## src/rtl/shf_pkg.sv

```systemverilog
// Shared definitions for the shifter issue/writeback controller: class codes,
// default widths and the writeback-stage state encoding.
package shf_pkg;

  localparam int DATASIZE_D = 16;
  localparam int ADDRSIZE_D = 4;
  localparam int CNTSIZE_D  = 16;

  localparam logic [1:0] SHF_ASH = 2'b00;
  localparam logic [1:0] SHF_ROT = 2'b01;
  localparam logic [1:0] SHF_LZC = 2'b10;
  localparam logic [1:0] SHF_LOC = 2'b11;

  // The state bit is the writeback-stage valid bit.
  typedef enum logic {
    WB_IDLE = 1'b0,
    WB_BUSY = 1'b1
  } wb_state_e;

  // Leading-zero/one counts take a single operand, so Ry is not read.
  function automatic logic uses_ry(input logic [1:0] cls);
    return ~cls[1];
  endfunction

endpackage

```

## src/rtl/shf_hazard_chk.sv

```systemverilog
// RAW check of the issuing instruction's sources against the pending writeback;
// the crossbar read is combinational, so a same-cycle read would return stale data.
module shf_hazard_chk
  import shf_pkg::*;
#(
  parameter int ADDRSIZE = ADDRSIZE_D
) (
  input  logic                wb_vld,
  input  logic [ADDRSIZE-1:0] wb_rn,
  input  logic [1:0]          cls,
  input  logic [ADDRSIZE-1:0] rx,
  input  logic [ADDRSIZE-1:0] ry,
  output logic                hazard
);

  assign hazard = wb_vld & ((rx == wb_rn) | (uses_ry(cls) & (ry == wb_rn)));

endmodule

```

## src/rtl/shf_issue_ctl.sv

```systemverilog
// Shifter issue and writeback controller: issues decoded shift ops, drives the
// crossbar read/write addresses and retires SZ/SV into status and sticky bits.
module shf_issue_ctl
  import shf_pkg::*;
#(
  parameter int DATASIZE = DATASIZE_D,
  parameter int ADDRSIZE = ADDRSIZE_D,
  parameter int CNTSIZE  = CNTSIZE_D
) (
  input  logic                clk,
  input  logic                rst,
  input  logic                ins_vld,
  output logic                ins_rdy,
  input  logic [1:0]          ins_cls,
  input  logic [ADDRSIZE-1:0] ins_rn,
  input  logic [ADDRSIZE-1:0] ins_rx,
  input  logic [ADDRSIZE-1:0] ins_ry,
  input  logic                ps_hold,
  output logic                ps_shf_en,
  output logic [1:0]          ps_shf_cls,
  output logic [ADDRSIZE-1:0] ps_xb_raddx,
  output logic [ADDRSIZE-1:0] ps_xb_raddy,
  output logic                ps_xb_wen,
  output logic [ADDRSIZE-1:0] ps_xb_wadd,
  input  logic                shf_ps_sz,
  input  logic                shf_ps_sv,
  output logic                astat_sz,
  output logic                astat_sv,
  output logic                stky_sv,
  input  logic                stky_clr,
  output logic [CNTSIZE-1:0]  ret_cnt,
  output logic                busy
);

  // Data width only matters for pairing with the shifter; reject nonsense values.
  if (DATASIZE < 1) begin : g_dw_chk
    $error("shf_issue_ctl: DATASIZE must be positive");
  end

  wb_state_e           state;
  logic                wb_vld;
  logic [ADDRSIZE-1:0] wb_rn;
  logic                hazard;
  logic                fire;

  assign wb_vld = (state == WB_BUSY);

  shf_hazard_chk #(.ADDRSIZE(ADDRSIZE)) u_hazard (
    .wb_vld (wb_vld),
    .wb_rn  (wb_rn),
    .cls    (ins_cls),
    .rx     (ins_rx),
    .ry     (ins_ry),
    .hazard (hazard)
  );

  assign ins_rdy     = ~ps_hold & ~hazard;
  assign fire        = ins_vld & ins_rdy;
  assign ps_shf_en   = fire;
  assign ps_shf_cls  = ins_cls;
  assign ps_xb_raddx = ins_rx;
  assign ps_xb_raddy = ins_ry;

  assign ps_xb_wen   = wb_vld;
  assign ps_xb_wadd  = wb_rn;
  assign busy        = wb_vld;

  always_ff @(posedge clk or posedge rst) begin
    if (rst) begin
      state    <= WB_IDLE;
      wb_rn    <= '0;
      astat_sz <= 1'b0;
      astat_sv <= 1'b0;
      stky_sv  <= 1'b0;
      ret_cnt  <= '0;
    end else begin
      state <= fire ? WB_BUSY : WB_IDLE;
      if (fire) wb_rn <= ins_rn;
      if (wb_vld) begin
        astat_sz <= shf_ps_sz;
        astat_sv <= shf_ps_sv;
        ret_cnt  <= ret_cnt + 1'b1;
      end
      // A new overflow in the clear cycle survives the clear.
      stky_sv <= (stky_sv & ~stky_clr) | (wb_vld & shf_ps_sv);
    end
  end

endmodule

```

## config.mk

```make
export PLATFORM = ihp-sg13g2
export DESIGN_NAME = shf_issue_ctl
export DESIGN_NICKNAME = d
export VERILOG_FILES = /design/src/rtl/shf_pkg.sv /design/src/rtl/shf_hazard_chk.sv /design/src/rtl/shf_issue_ctl.sv
export SDC_FILE = /design/constraint.sdc
export NUM_CORES = 1
export LEC_CHECK = 0
export BUFFER_PORTS_ARGS = -buffer_cell sg13g2_buf_2
export CAP_MARGIN = 20
export CORE_MARGIN = 17
export CORE_UTILIZATION = 52
export CTS_BUF_LIST = sg13g2_buf_4
export DETAILED_ROUTE_END_ITERATION = 6
export GPL_ROUTABILITY_DRIVEN = 0
export HOLD_SLACK_MARGIN = 0.03
export PLACE_DENSITY = 0.85
export SYNTH_ARGS = -nofsm -noshare
export SYNTH_HDL_FRONTEND = slang
export SYNTH_SLANG_ARGS = --single-unit
```

## constraint.sdc

```tcl
create_clock -name clk -period 2.9 [get_ports clk]
set_clock_uncertainty 0.2 [all_clocks]
set_input_delay 0.435 -clock clk [delete_from_list [all_inputs] [get_ports clk]]
set_output_delay 0.435 -clock clk [all_outputs]
set_load 0.1 [all_outputs]
```

==> metrics.md, run 1 <==
| Metric | Value |
|---|---|
| Status | `finished, final reports clean` |
| P per Cell Area | `400.0 mW/mm^2` |
| Rows | `16` |
| Flops & latches, synth | `24` |
| Dominant cells by area after synthesis | `dfrbpq_1 58%, xor2_1 9.3%, xnor2_1 7.8%, buf_1 4.3%, mux2_1 3.6%` |
| Core Area | `0.003745 sq mm` |
| GRT Residual Overflow | `0` |
| Setup TNS Final | `0 ns` |
| Worst endpoint data arrival time | `1.43 ns` |
| Post-DP HPWL | `3320 microns` |
| Pins over their fanout limit | `0` |
| Tapcells inserted | `0` |
| Worst-case clock buffer depth | `2` |
| Syn Std Cell Area | `0.002039 sq mm` |
| Avg Cell Area, Syn | `20.81 sq um` |
| Clock Latency Late Sink | `0.18 ns` |
| PortBufs | `55` |
| Root Driver | `buf_4` |
| Launch point of the worst reg-to-reg path | `ps_xb_wadd[0]` |
| GRT Max-Usage Layer | `Metal2` |
| Starting DRT DRC Count | `32` |
| CTS HTree Levels | `2` |
| Setup crit start | `ins_rx[1]` |
| IO Count | `58` |
| Grt Metal4 use | `0` |
| Largest area contributor in the netlist | `dfrbpq_1` |
| Num CTS Buffers | `5` |
| Crit path capture type | `primary output` |
| Fmax | `485.4 MHz` |
| Count of different cell masters after synthesis | `18` |
| Tcrit/Tclk final | `0.7104` |
| Fin. Hold Viols | `0` |
| GR Util Metal2 | `0.1744` |
| Mapped Nets | `119` |
| R2r worst-path depth | `4` |
| YS warnings | `1` |
| Final slew viol count | `0` |
| Post-CTS sizing | `0` |
| Via count | `841` |
| Worst slew margin | `0.8159` |
| DRC | `0` |
| Die X | `96.63 microns` |
| Post-layout minimum cycle time | `2.060 ns` |
| Reg clk slew, reported paths | `0.04 ns` |
| Maxcap violations | `0` |
| Drt pass-1 iters | `4` |
| Die height | `96.63 microns` |
| HP Class | `flop to flop` |
| Antenna Cells | `0` |
| Initial antenna violation count | `0` |
| Synth top area share | `0.5765` |
| Fin util | `0.6696` |
| R2R Setup Slk | `1.46 ns` |
| Antenna Nets Post-Route | `0` |
| Endpoints failing setup | `0` |
| Area Growth Syn to Fin | `22.95%` |
| Clock tree sinks | `24` |
| Pwr Total | `1.003 mW` |
| Maximum VDD drop | `3880 uV` |
| DR WL/cell | `26.54 microns` |
| Grt Metal3 use | `0.08435` |
| Hold bufs inserted after CTS | `0` |
| CTS tree | `done` |
| Share of post-route cells with drive strength above 1 | `0.4161` |
| # Post-CTS Setup Buffers | `0` |
| WL final | `3955 microns` |
| Sequential area share after synthesis | `0.5765` |
| First-pass GRT wire length | `6242 microns` |
| Number of global-route vias before repair | `877` |
| Static leakage | `93.00 nW` |
| Cells after Synth | `98` |
| CP required | `2.27 ns` |
| DR vias/cell | `5.644` |
| Die outline area | `0.009336 sq mm` |
| Slew at the pin with the worst max-slew slack | `0.4617 ns` |
| Kind of critical path | `input port to primary output` |
| Worst hold slack | `0.08842 ns` |
| Largest net degree at the start of global routing | `9` |
| GR Util All Layers | `0.06160` |
| Crit Path Max Fanout | `6` |
| Worst setup SP type | `input port` |
| RR Endpoint | `ps_xb_wadd[0]` |
| Unrepaired setup endpoints after global routing | `false` |
| Initial core utilization | `0.5446` |
| CP Capture Point | `ps_shf_en` |
| Nets | `172` |
[per-layer routing]
layer | up-vias | wire, microns
Metal1 | 438 | -
Metal2 | 387 | 2331
Metal3 | 16 | 1536
Metal4 | 0 | 87
Metal5 | - | 0
[worst max-delay path: stages]
cell      delay [ns]
buf_2           0.06
xor2_1          0.10
nor4_1          0.07
a221oi_1        0.42
buf_2           0.33
[worst min-delay path by stage]
stage	start	endpoint	cells past startpoint
after global placement	ret_cnt[15]	ret_cnt[15]	1
after floorplan	stky_clr	stky_sv	1
after detailed placement	ret_cnt[4]	ret_cnt[4]	1
after CTS	ret_cnt[4]	ret_cnt[4]	1
after global routing	ret_cnt[8]	ret_cnt[8]	1
final	ret_cnt[15]	ret_cnt[15]	1
[Yosys cell counts]
master,instances
nor2_1,2
nand3_1,5
buf_1,12
mux2_2,1
nor4_1,1
xnor2_1,11
nand2_1,6
a221oi_1,2
dfrbpq_1,24
inv_1,5
xor2_1,13
buf_16,1
nand2b_1,1
nor3_1,3
nor4_2,1
o21ai_1,2
mux2_1,4
nand4_1,4
[report_power, final]
part	switching (mW)	internal [mW]
Sequential	0.0360	0.516
Combinational	0.254	0.0714
Clock	0.0619	0.0634
[cells in the final DEF, fill, tap and decap left out]
| master | n |
|---|---|
| nor4_2 | 1 |
| mux2_2 | 1 |
| mux2_1 | 4 |
| xor2_1 | 13 |
| nand3_1 | 5 |
| inv_1 | 5 |
| nor4_1 | 1 |
| buf_1 | 4 |
| nor2_1 | 2 |
| dfrbpq_1 | 24 |
| nand2_1 | 6 |
| a221oi_1 | 2 |
| buf_2 | 55 |
| buf_4 | 5 |
| xnor2_1 | 11 |
| nor3_1 | 3 |
| nand2b_1 | 1 |
| o21ai_1 | 2 |
| nand4_1 | 4 |
[layout make-up]
type	count	area, sq um
flip-flops and latches	24	1176
clock buffers	5	72.58
repair buffers	59	528.0
fillers	185	1237
inverters	5	27.22
multi-input cells	56	704.0
[sequential cells by signal, indices dropped and copies added, names as in the netlist]
register    count
astat_sz        1
astat_sv        1
busy            1
stky_sv         1
ps_xb_wadd      4
ret_cnt        16
[stage by stage]
step	setup WS (ns)	area (sq um)	std cells
after floorplan	0.5301	2039	98
after global placement	0.9075	2435	144
after detailed placement	0.8571	2435	144
after CTS	0.8526	2508	149
after global routing	0.7664	2508	149
final	0.8398	2508	149
[logic make-up (layout without fill, tap and decap cells)]
kind of cell,count (synthesis),in the layout,synth area share
flip-flops,24,24,0.5765
buffers and inverters,18,69,0.07829
AND/OR/NAND/NOR,23,23,0.1059
AO/OA/AOI/OAI,4,4,0.02313
XOR/XNOR,24,24,0.1708
multiplexers,5,5,0.04537
No activity file was read; power rests on OpenSTA's default activity.
==> run 2: changes to the inputs <==
--- a/config.mk
+++ b/config.mk
@@ -5,15 +5,16 @@
 export SDC_FILE = /design/constraint.sdc
 export NUM_CORES = 1
 export LEC_CHECK = 0
+export ABC_AREA = 1
 export BUFFER_PORTS_ARGS = -buffer_cell sg13g2_buf_2
 export CAP_MARGIN = 20
 export CORE_MARGIN = 17
-export CORE_UTILIZATION = 52
+export CORE_UTILIZATION = 45
 export CTS_BUF_LIST = sg13g2_buf_4
 export DETAILED_ROUTE_END_ITERATION = 6
 export GPL_ROUTABILITY_DRIVEN = 0
 export HOLD_SLACK_MARGIN = 0.03
-export PLACE_DENSITY = 0.85
+export PLACE_DENSITY = 0.76
 export SYNTH_ARGS = -nofsm -noshare
 export SYNTH_HDL_FRONTEND = slang
 export SYNTH_SLANG_ARGS = --single-unit
==> constraint.sdc (replaced) <==
create_clock -name clk -period 1.8 [get_ports clk]
set_clock_uncertainty 0.2 [all_clocks]
set_input_delay 0.27 -clock clk [delete_from_list [all_inputs] [get_ports clk]]
set_output_delay 0.27 -clock clk [all_outputs]
set_load 0.1 [all_outputs]
==> run 2 against run 1 <==
  * Final cell count grew 22%
  * Clock power grew 69%
  * First-iteration DRC count shrank 3.1%
  * Die area grew 14%
  * Area after synthesis grew 5.9%
  * Design area grew 6.8%
  * Wire length grew 9.5%
  * Synthesized cell count grew 30%
  * Largest cell class unchanged
==> metrics.md, run 2 <==
| Metric | Value |
|---|---|
| Status | `finished, final reports clean` |
| Launch point of the worst reg-to-reg path | `ret_cnt[1]` |
| Hold Path Sink | `ps_xb_wadd[0]` |
| CP required | `1.33 ns (-0.94 ns)` |
| Rows | `17 (+1)` |
| PortBufs | `55 (unchanged)` |
| Num CTS Buffers | `5 (unchanged)` |
| GR Util All Layers | `0.05806 (-0.003544)` |
| Synth cell count leaders | `24 x dfrbpq_1, 24 x nand2_1, 13 x inv_1` |
| Tcrit/Tclk final | `0.9092` |
| Flops & latches, synth | `24 (unchanged)` |
| Dominant cells by area after synthesis | `dfrbpq_1 54%, nand2_1 8.1%, xor2_1 6.7%, xnor2_1 4.7%, buf_1 3.7%` |
| Clock Latency Late Sink | `0.19 ns (about the same)` |
| R2r worst-path depth | `8 (+4)` |
| Wire length on Metal2 | `2548 microns (+9.3%)` |
| RR Endpoint | `ret_cnt[15]` |
| HP Class | `input port to flop` |
| Worst-case clock buffer depth | `2 (unchanged)` |
| Metal4 routed WL | `8 microns (-91%)` |
| Synth top area share | `0.5445 (-0.03197)` |
| DR WL Metal3 | `1774 microns (+15%)` |
| Kind of critical path | `flop to primary output` |
| Unrepaired setup endpoints after global routing | `false` |
| Fmax | `611.0 MHz` |
| Share of post-route cells with drive strength above 1 | `0.3901 (-0.02600)` |
| Root Driver | `buf_4` |
| WL final | `4331 microns (+9.5%)` |
| Number of global-route vias before repair | `1014 (+16%)` |
| Avg Cell Area, Syn | `17.00 sq um (-18%)` |
| CTS HTree Levels | `2 (unchanged)` |
| First-pass GRT wire length | `6732 microns (+7.9%)` |
| Cells after Synth | `127 (+30%)` |
| Endpoints failing setup | `0 (unchanged)` |
| P per Cell Area | `608.9 mW/mm^2 (+52%)` |
| DR vias/cell | `5.137 (-9.0%)` |
| Fin. Hold Viols | `0 (unchanged)` |
| Hold Path Origin | `ins_rn[0]` |
| Initial core utilization | `0.4895 (-0.05506)` |
| DR WL/cell | `23.80 microns (-10%)` |
| Reg clk slew, reported paths | `0.04 ns (about the same)` |
| R2R Setup Slk | `0.36 ns (-1.10 ns)` |
| YS warnings | `1 (unchanged)` |
| Initial antenna violation count | `0 (unchanged)` |
| Static leakage | `122.1 nW (+31%)` |
| Largest Register | `ret_cnt` |
| Mapped Nets | `148 (+24%)` |
| Crit path capture type | `primary output` |
| Antenna Nets Post-Route | `0 (unchanged)` |
| Core Area | `0.004411 sq mm (+18%)` |
| Via count | `935 (+11%)` |
| Maxcap violations | `0 (unchanged)` |
| Worst slew margin | `0.9074 (+0.09149)` |
| DRC | `0 (unchanged)` |
| GRT Residual Overflow | `0 (unchanged)` |
| Dpl cell area | `0.002584 sq mm (+6.1%)` |
| Worst setup SP type | `flop` |
| Gate power share | `0.328 (+0.003)` |
| Seq pwr share | `0.542 (-0.008)` |
| # fillers | `243 (+31%)` |
| Clock tree sinks | `24 (unchanged)` |
| Largest area contributor in the netlist | `dfrbpq_1` |
| Count of different cell masters after synthesis | `19 (+1)` |
| Most frequent cells in the layout | `54 x buf_2, 24 x nand2_1, 24 x dfrbpq_1, 12 x inv_1, 10 x xor2_1` |
| CTS tree | `done` |
| Area Growth Syn to Fin | `24.03%` |
| Net Sw Frac | `0.3560 (+0.005011)` |
| Die X | `103.3 microns (+6.9%)` |
| Clock Power Share | `0.130 (+0.005)` |
| IO Count | `58 (unchanged)` |
| Starting DRT DRC Count | `31 (-3.1%)` |
| Pins over their fanout limit | `0 (unchanged)` |
| Slew at the pin with the worst max-slew slack | `0.2323 ns (-0.2294 ns)` |
| Fin area | `0.002678 sq mm (+6.8%)` |
| Worst hold slack | `0.05788 ns (-0.03054 ns)` |
| Post-DP HPWL | `3600 microns (+8.4%)` |
| Net switching power | `580.5 uW (+65%)` |
| Most used DFF post-synth | `dfrbpq_1` |
| Tapcells inserted | `0 (unchanged)` |
| Die outline area | `0.01066 sq mm (+14%)` |
| WHS Path Cells | `3 (+2)` |
| Crit Path Max Fanout | `5 (-1)` |
| Die height | `103.3 microns (+6.9%)` |
| Final slew viol count | `0 (unchanged)` |
| Max FFs per register | `16 (unchanged)` |
| Commonest non-fill, non-tap cell in the layout | `buf_2` |
| Setup TNS Final | `0 ns (unchanged)` |
| Syn Std Cell Area | `0.002159 sq mm (+5.9%)` |
| Largest net degree at the start of global routing | `9 (unchanged)` |
| Maximum VDD drop | `6276 uV (+62%)` |
| Drt pass-1 iters | `4 (unchanged)` |
| Antenna Cells | `0 (unchanged)` |
| Post-layout minimum cycle time | `1.637 ns` |
| Nets | `205 (+19%)` |
| Worst endpoint data arrival time | `1.17 ns (-0.26 ns)` |
| Internal power | `1.050 mW (+61%)` |
| Sequential area share after synthesis | `0.5445 (-0.03197)` |
run 2: metal layers:
metal,up-vias,share of wire,track usage
Metal2,414,0.59,0.1560
Metal5,-,0,0
Metal1,517,-,-
Metal3,4,0.41,0.08557
Metal4,0,0.0018,0
run 2: critical path: stages (launching register included):
cell,delay [ns]
dfrbpq_1,0.23
xor2_1,0.13
nor2_1,0.05
nand2_1,0.04
nand2_1,0.08
nand2_1,0.09
nand3_1,0.12
inv_2,0.06
buf_4,0.17
run 2: logic make-up (layout without fill, tap and decap cells):
| logic type | count (synthesis) | after routing | synth area share |
|---|---|---|---|
| AND/OR/NAND/NOR | 51 | 51 | 0.2034 |
| buffers and inverters | 25 | 80 | 0.09076 |
| flip-flops | 24 | 24 | 0.5445 |
| XOR/XNOR | 17 | 17 | 0.1143 |
| AO/OA/AOI/OAI | 9 | 9 | 0.03782 |
| multiplexers | 1 | 1 | 0.009244 |
run 2: layout make-up:
cell class	instances	area [sq um]	area share
inverters	13	72.58	0.02710
clock buffers	5	72.58	0.02710
repair buffers	62	564.3	0.2107
flip-flops and latches	24	1176	0.4390
multi-input cells	78	792.9	0.2961
run 2: what timing repair did:
item / 4_1_cts / 5_1_grt
gates resized for setup: 0 / 1
endpoints found under the hold margin: 1 / 0
setup buffers: 0 / 0
endpoints found under the setup margin: 0 / 1
hold buffers: 1 / 0
run 2: per-stage QoR:
step           utilization  total power, mW  instances  setup slack [ns]
3_3_place_gp        0.5858            1.419        176            0.2532
5_1_grt             0.6072            1.687        182           0.01104
4_1_cts             0.6059            1.642        182           0.09605
6_report            0.6072            1.631        182            0.1634
3_5_place_dp        0.5858            1.430        176            0.2097
2_1_floorplan            -            1.321        127           0.01299
run 2: how the worst max path moves through the flow:
stage	cells past startpoint	slack (ns)	to	startpoint
after floorplan	7	0.01	ps_shf_en	ps_xb_wadd[3]
after global routing	8	0.01	ps_shf_en	ps_xb_wadd[1]
after global placement	10	0.25	ps_shf_en	ins_ry[0]
final	8	0.16	ps_shf_en	ps_xb_wadd[1]
after detailed placement	10	0.21	ps_shf_en	ins_ry[1]
after CTS	8	0.1	ps_shf_en	ps_xb_wadd[1]
run 2: power by group through the flow:
stage | Clock, mW | Sequential [mW] | Combinational, mW
after global placement | 0 | 0.889 | 0.530
after floorplan | 0 | 1.17 | 0.153
after detailed placement | 0 | 0.895 | 0.535
final | 0.211 | 0.884 | 0.535
after global routing | 0.239 | 0.893 | 0.555
after CTS | 0.218 | 0.886 | 0.538
==> run 3: changes to the inputs <==
--- a/config.mk
+++ b/config.mk
@@ -8,8 +8,10 @@
 export ABC_AREA = 1
 export BUFFER_PORTS_ARGS = -buffer_cell sg13g2_buf_2
 export CAP_MARGIN = 20
+export CELL_PAD_IN_SITES_DETAIL_PLACEMENT = 0
+export CELL_PAD_IN_SITES_GLOBAL_PLACEMENT = 1
 export CORE_MARGIN = 17
-export CORE_UTILIZATION = 45
+export CORE_UTILIZATION = 34
 export CTS_BUF_LIST = sg13g2_buf_4
 export DETAILED_ROUTE_END_ITERATION = 6
 export GPL_ROUTABILITY_DRIVEN = 0
==> run 3 against run 2 <==
  * Power decreased by 0.24%
  * Combinational power decreased by 0.7%
  * Sequential share of layout area increased by 0.059 points
  * Non-clock buffer count decreased by 1
  * Fmax increased by 2.3%
  * Worst setup slack improved by 0.037 ns
  * Die area increased by 21%
  * Largest cell class unchanged
==> metrics.md, run 3 (synthesis results as in run 2) <==
| Metric | Value |
|---|---|
| Placed Instances | `175 (-0.57%)` |
| # Post-CTS Setup Buffers | `0 (unchanged)` |
| Maximum VDD drop | `11600 uV (+85%)` |
| Largest net degree at the start of global routing | `9 (unchanged)` |
| Antenna Cells | `0 (unchanged)` |
| WL final | `4365 microns (+0.79%)` |
| DR vias/cell | `5.326 (+3.7%)` |
| Worst setup SP type | `flop` |
| Fin util | `0.4467 (-0.1605)` |
| Internal power | `1.050 mW (about the same)` |
| Via count | `964 (+3.1%)` |
| CP required | `1.33 ns (about the same)` |
| Slew at the pin with the worst max-slew slack | `0.2239 ns (-0.008415 ns)` |
| Initial core utilization | `0.3606 (-0.1289)` |
| Endpoints failing setup | `0 (unchanged)` |
| Setup TNS Final | `0 ns (unchanged)` |
| Initial antenna violation count | `0 (unchanged)` |
| Hold Path Origin | `ins_rn[3]` |
| Seq pwr share | `0.544 (+0.002)` |
| Starting DRT DRC Count | `29 (-6.5%)` |
| Nets | `204 (-0.49%)` |
| Static leakage | `218.5 nW (+79%)` |
| PortBufs | `55 (unchanged)` |
| Number of global-route vias before repair | `1077 (+6.2%)` |
| Post-layout minimum cycle time | `1.600 ns (-0.03704 ns)` |
| Launch point of the worst reg-to-reg path | `busy` |
| Die outline area | `0.01293 sq mm (+21%)` |
| Root Driver | `buf_4` |
| Register area | `0.001176 sq mm (unchanged)` |
| Max FFs per register | `16 (unchanged)` |
| Commonest non-fill, non-tap cell in the layout | `buf_2` |
| GR Util All Layers | `0.04879 (-0.009263)` |
| Tapcells inserted | `0 (unchanged)` |
| Crit path capture type | `primary output` |
| Die X | `113.7 microns (+10%)` |
| Clock Latency Late Sink | `0.19 ns (about the same)` |
| Net switching power | `576.8 uW (-0.64%)` |
| DRC | `0 (unchanged)` |
| Pins over their fanout limit | `0 (unchanged)` |
| DR WL/cell | `24.12 microns (+1.3%)` |
| Crit Path Max Fanout | `5 (unchanged)` |
| First-pass GRT wire length | `6825 microns (+1.4%)` |
| P per Cell Area | `608.2 mW/mm^2 (-0.10%)` |
| CTS tree | `done` |
| Worst endpoint data arrival time | `1.13 ns (-0.04 ns)` |
| HP Class | `input port to flop` |
| Clock Power Share | `0.130 (about the same)` |
| IO Count | `58 (unchanged)` |
| Tcrit/Tclk final | `0.8886 (-0.02058)` |
| Fmax | `625.2 MHz (+2.3%)` |
| Setup crit start | `ps_xb_wadd[1]` |
| Fin area | `0.002674 sq mm (-0.14%)` |
| Worst-case clock buffer depth | `2 (unchanged)` |
| # fillers | `376 (+55%)` |
| Net Sw Frac | `0.3546 (-0.001446)` |
| Antenna Nets Post-Route | `0 (unchanged)` |
| Gate power share | `0.326 (-0.002)` |
| Share of post-route cells with drive strength above 1 | `0.3978 (+0.007680)` |
| Dpl cell area | `0.002576 sq mm (-0.28%)` |
| Final slew viol count | `0 (unchanged)` |
| Post-DP HPWL | `3629 microns (+0.81%)` |
| Status | `finished, final reports clean` |
| Area Growth Syn to Fin | `23.87%` |
| Final non-filler cell total | `181 (-0.55%)` |
| Maxcap violations | `0 (unchanged)` |
| Core Area | `0.005988 sq mm (+36%)` |
| GRT Residual Overflow | `0 (unchanged)` |
| CTS HTree Levels | `2 (unchanged)` |
| Most frequent cells in the layout | `54 x buf_2, 24 x dfrbpq_1, 23 x nand2_1, 12 x inv_1, 10 x xor2_1` |
| Drt pass-1 iters | `4 (unchanged)` |
| Kind of critical path | `flop to primary output` |
| Die height | `113.7 microns (+10%)` |
| Fin. Hold Viols | `0 (unchanged)` |
| Largest Register | `ret_cnt` |
| Unrepaired setup endpoints after global routing | `false` |
| Area occupied by multi-input gates | `796.5 sq um (+0.46%)` |
| Rows | `20 (+3)` |
| Reg clk slew, reported paths | `0.04 ns (about the same)` |
| Worst slew margin | `0.9107 (+0.003355)` |
| Clock tree sinks | `24 (unchanged)` |
| Num CTS Buffers | `5 (unchanged)` |
-- run 3: cell count changes in the layout (fill, tap and decap cells not counted), sizes merged --
cell	before	now
buf	66	65
-- run 3: timing repair --
action                                 in CTS  in global routing
endpoints found under the hold margin       1                  0
gates resized for setup                     0                  2
setup endpoints to repair                   0                  1
hold buffers                                1                  0
-- run 3: path summary, 6_finish.rpt --
check                           slack (ns)  cells past startpoint            end
min in group asynchronous             0.21                      2       astat_sv
worst min register to register        0.10                      2     ret_cnt[7]
worst min-delay path                  0.06                      3  ps_xb_wadd[3]
max in group asynchronous             0.90                      3    ret_cnt[10]
worst max register to register        0.36                      8    ret_cnt[15]
worst max-delay path                  0.20                      8      ps_shf_en
-- run 3: power groups by stage --
stage	combinational [mW]	sequential, mW	clock, mW
after floorplan	0.153	1.17	0
after global placement	0.530	0.890	0
after detailed placement	0.532	0.894	0
after CTS	0.536	0.885	0.220
after global routing	0.555	0.891	0.242
final	0.531	0.884	0.211
-- run 3: cell type report --
cell class                      instances  share of cell area
Multi-Input combinational cell         78              0.2978
Clock buffer                            5             0.02714
Inverter                               13             0.02714
Timing Repair Buffer                   61              0.2083
Sequential cell                        24              0.4396
-- run 3: per-layer routing --
metal,global-route usage,vias up,wire [microns]
Metal5,0,-,0
Metal3,0.08395,0,2115
Metal1,-,523,-
Metal4,0,0,0
Metal2,0.1146,441,2250
-- run 3: worst max-delay path: stages, from the launching register on --
cell and delay, ns:
dfrbpq_1 0.23, xor2_1 0.12, nor2_1 0.05, nand2_1 0.04, nand2_1 0.10, nand2_2 0.07, nand3_1 0.11, inv_2 0.05
buf_4 0.16
-- run 3: stage by stage --
stage | setup WS (ns) | hold WS [ns] | power (mW)
finish | 0.2005 | 0.05704 | 1.627
global route | 0.02683 | 0.05254 | 1.688
floorplan | 0.01299 | 0.1519 | 1.321
detailed placement | 0.2206 | 0.08626 | 1.426
CTS | 0.09515 | 0.05202 | 1.641
global placement | 0.2356 | 0.08103 | 1.421
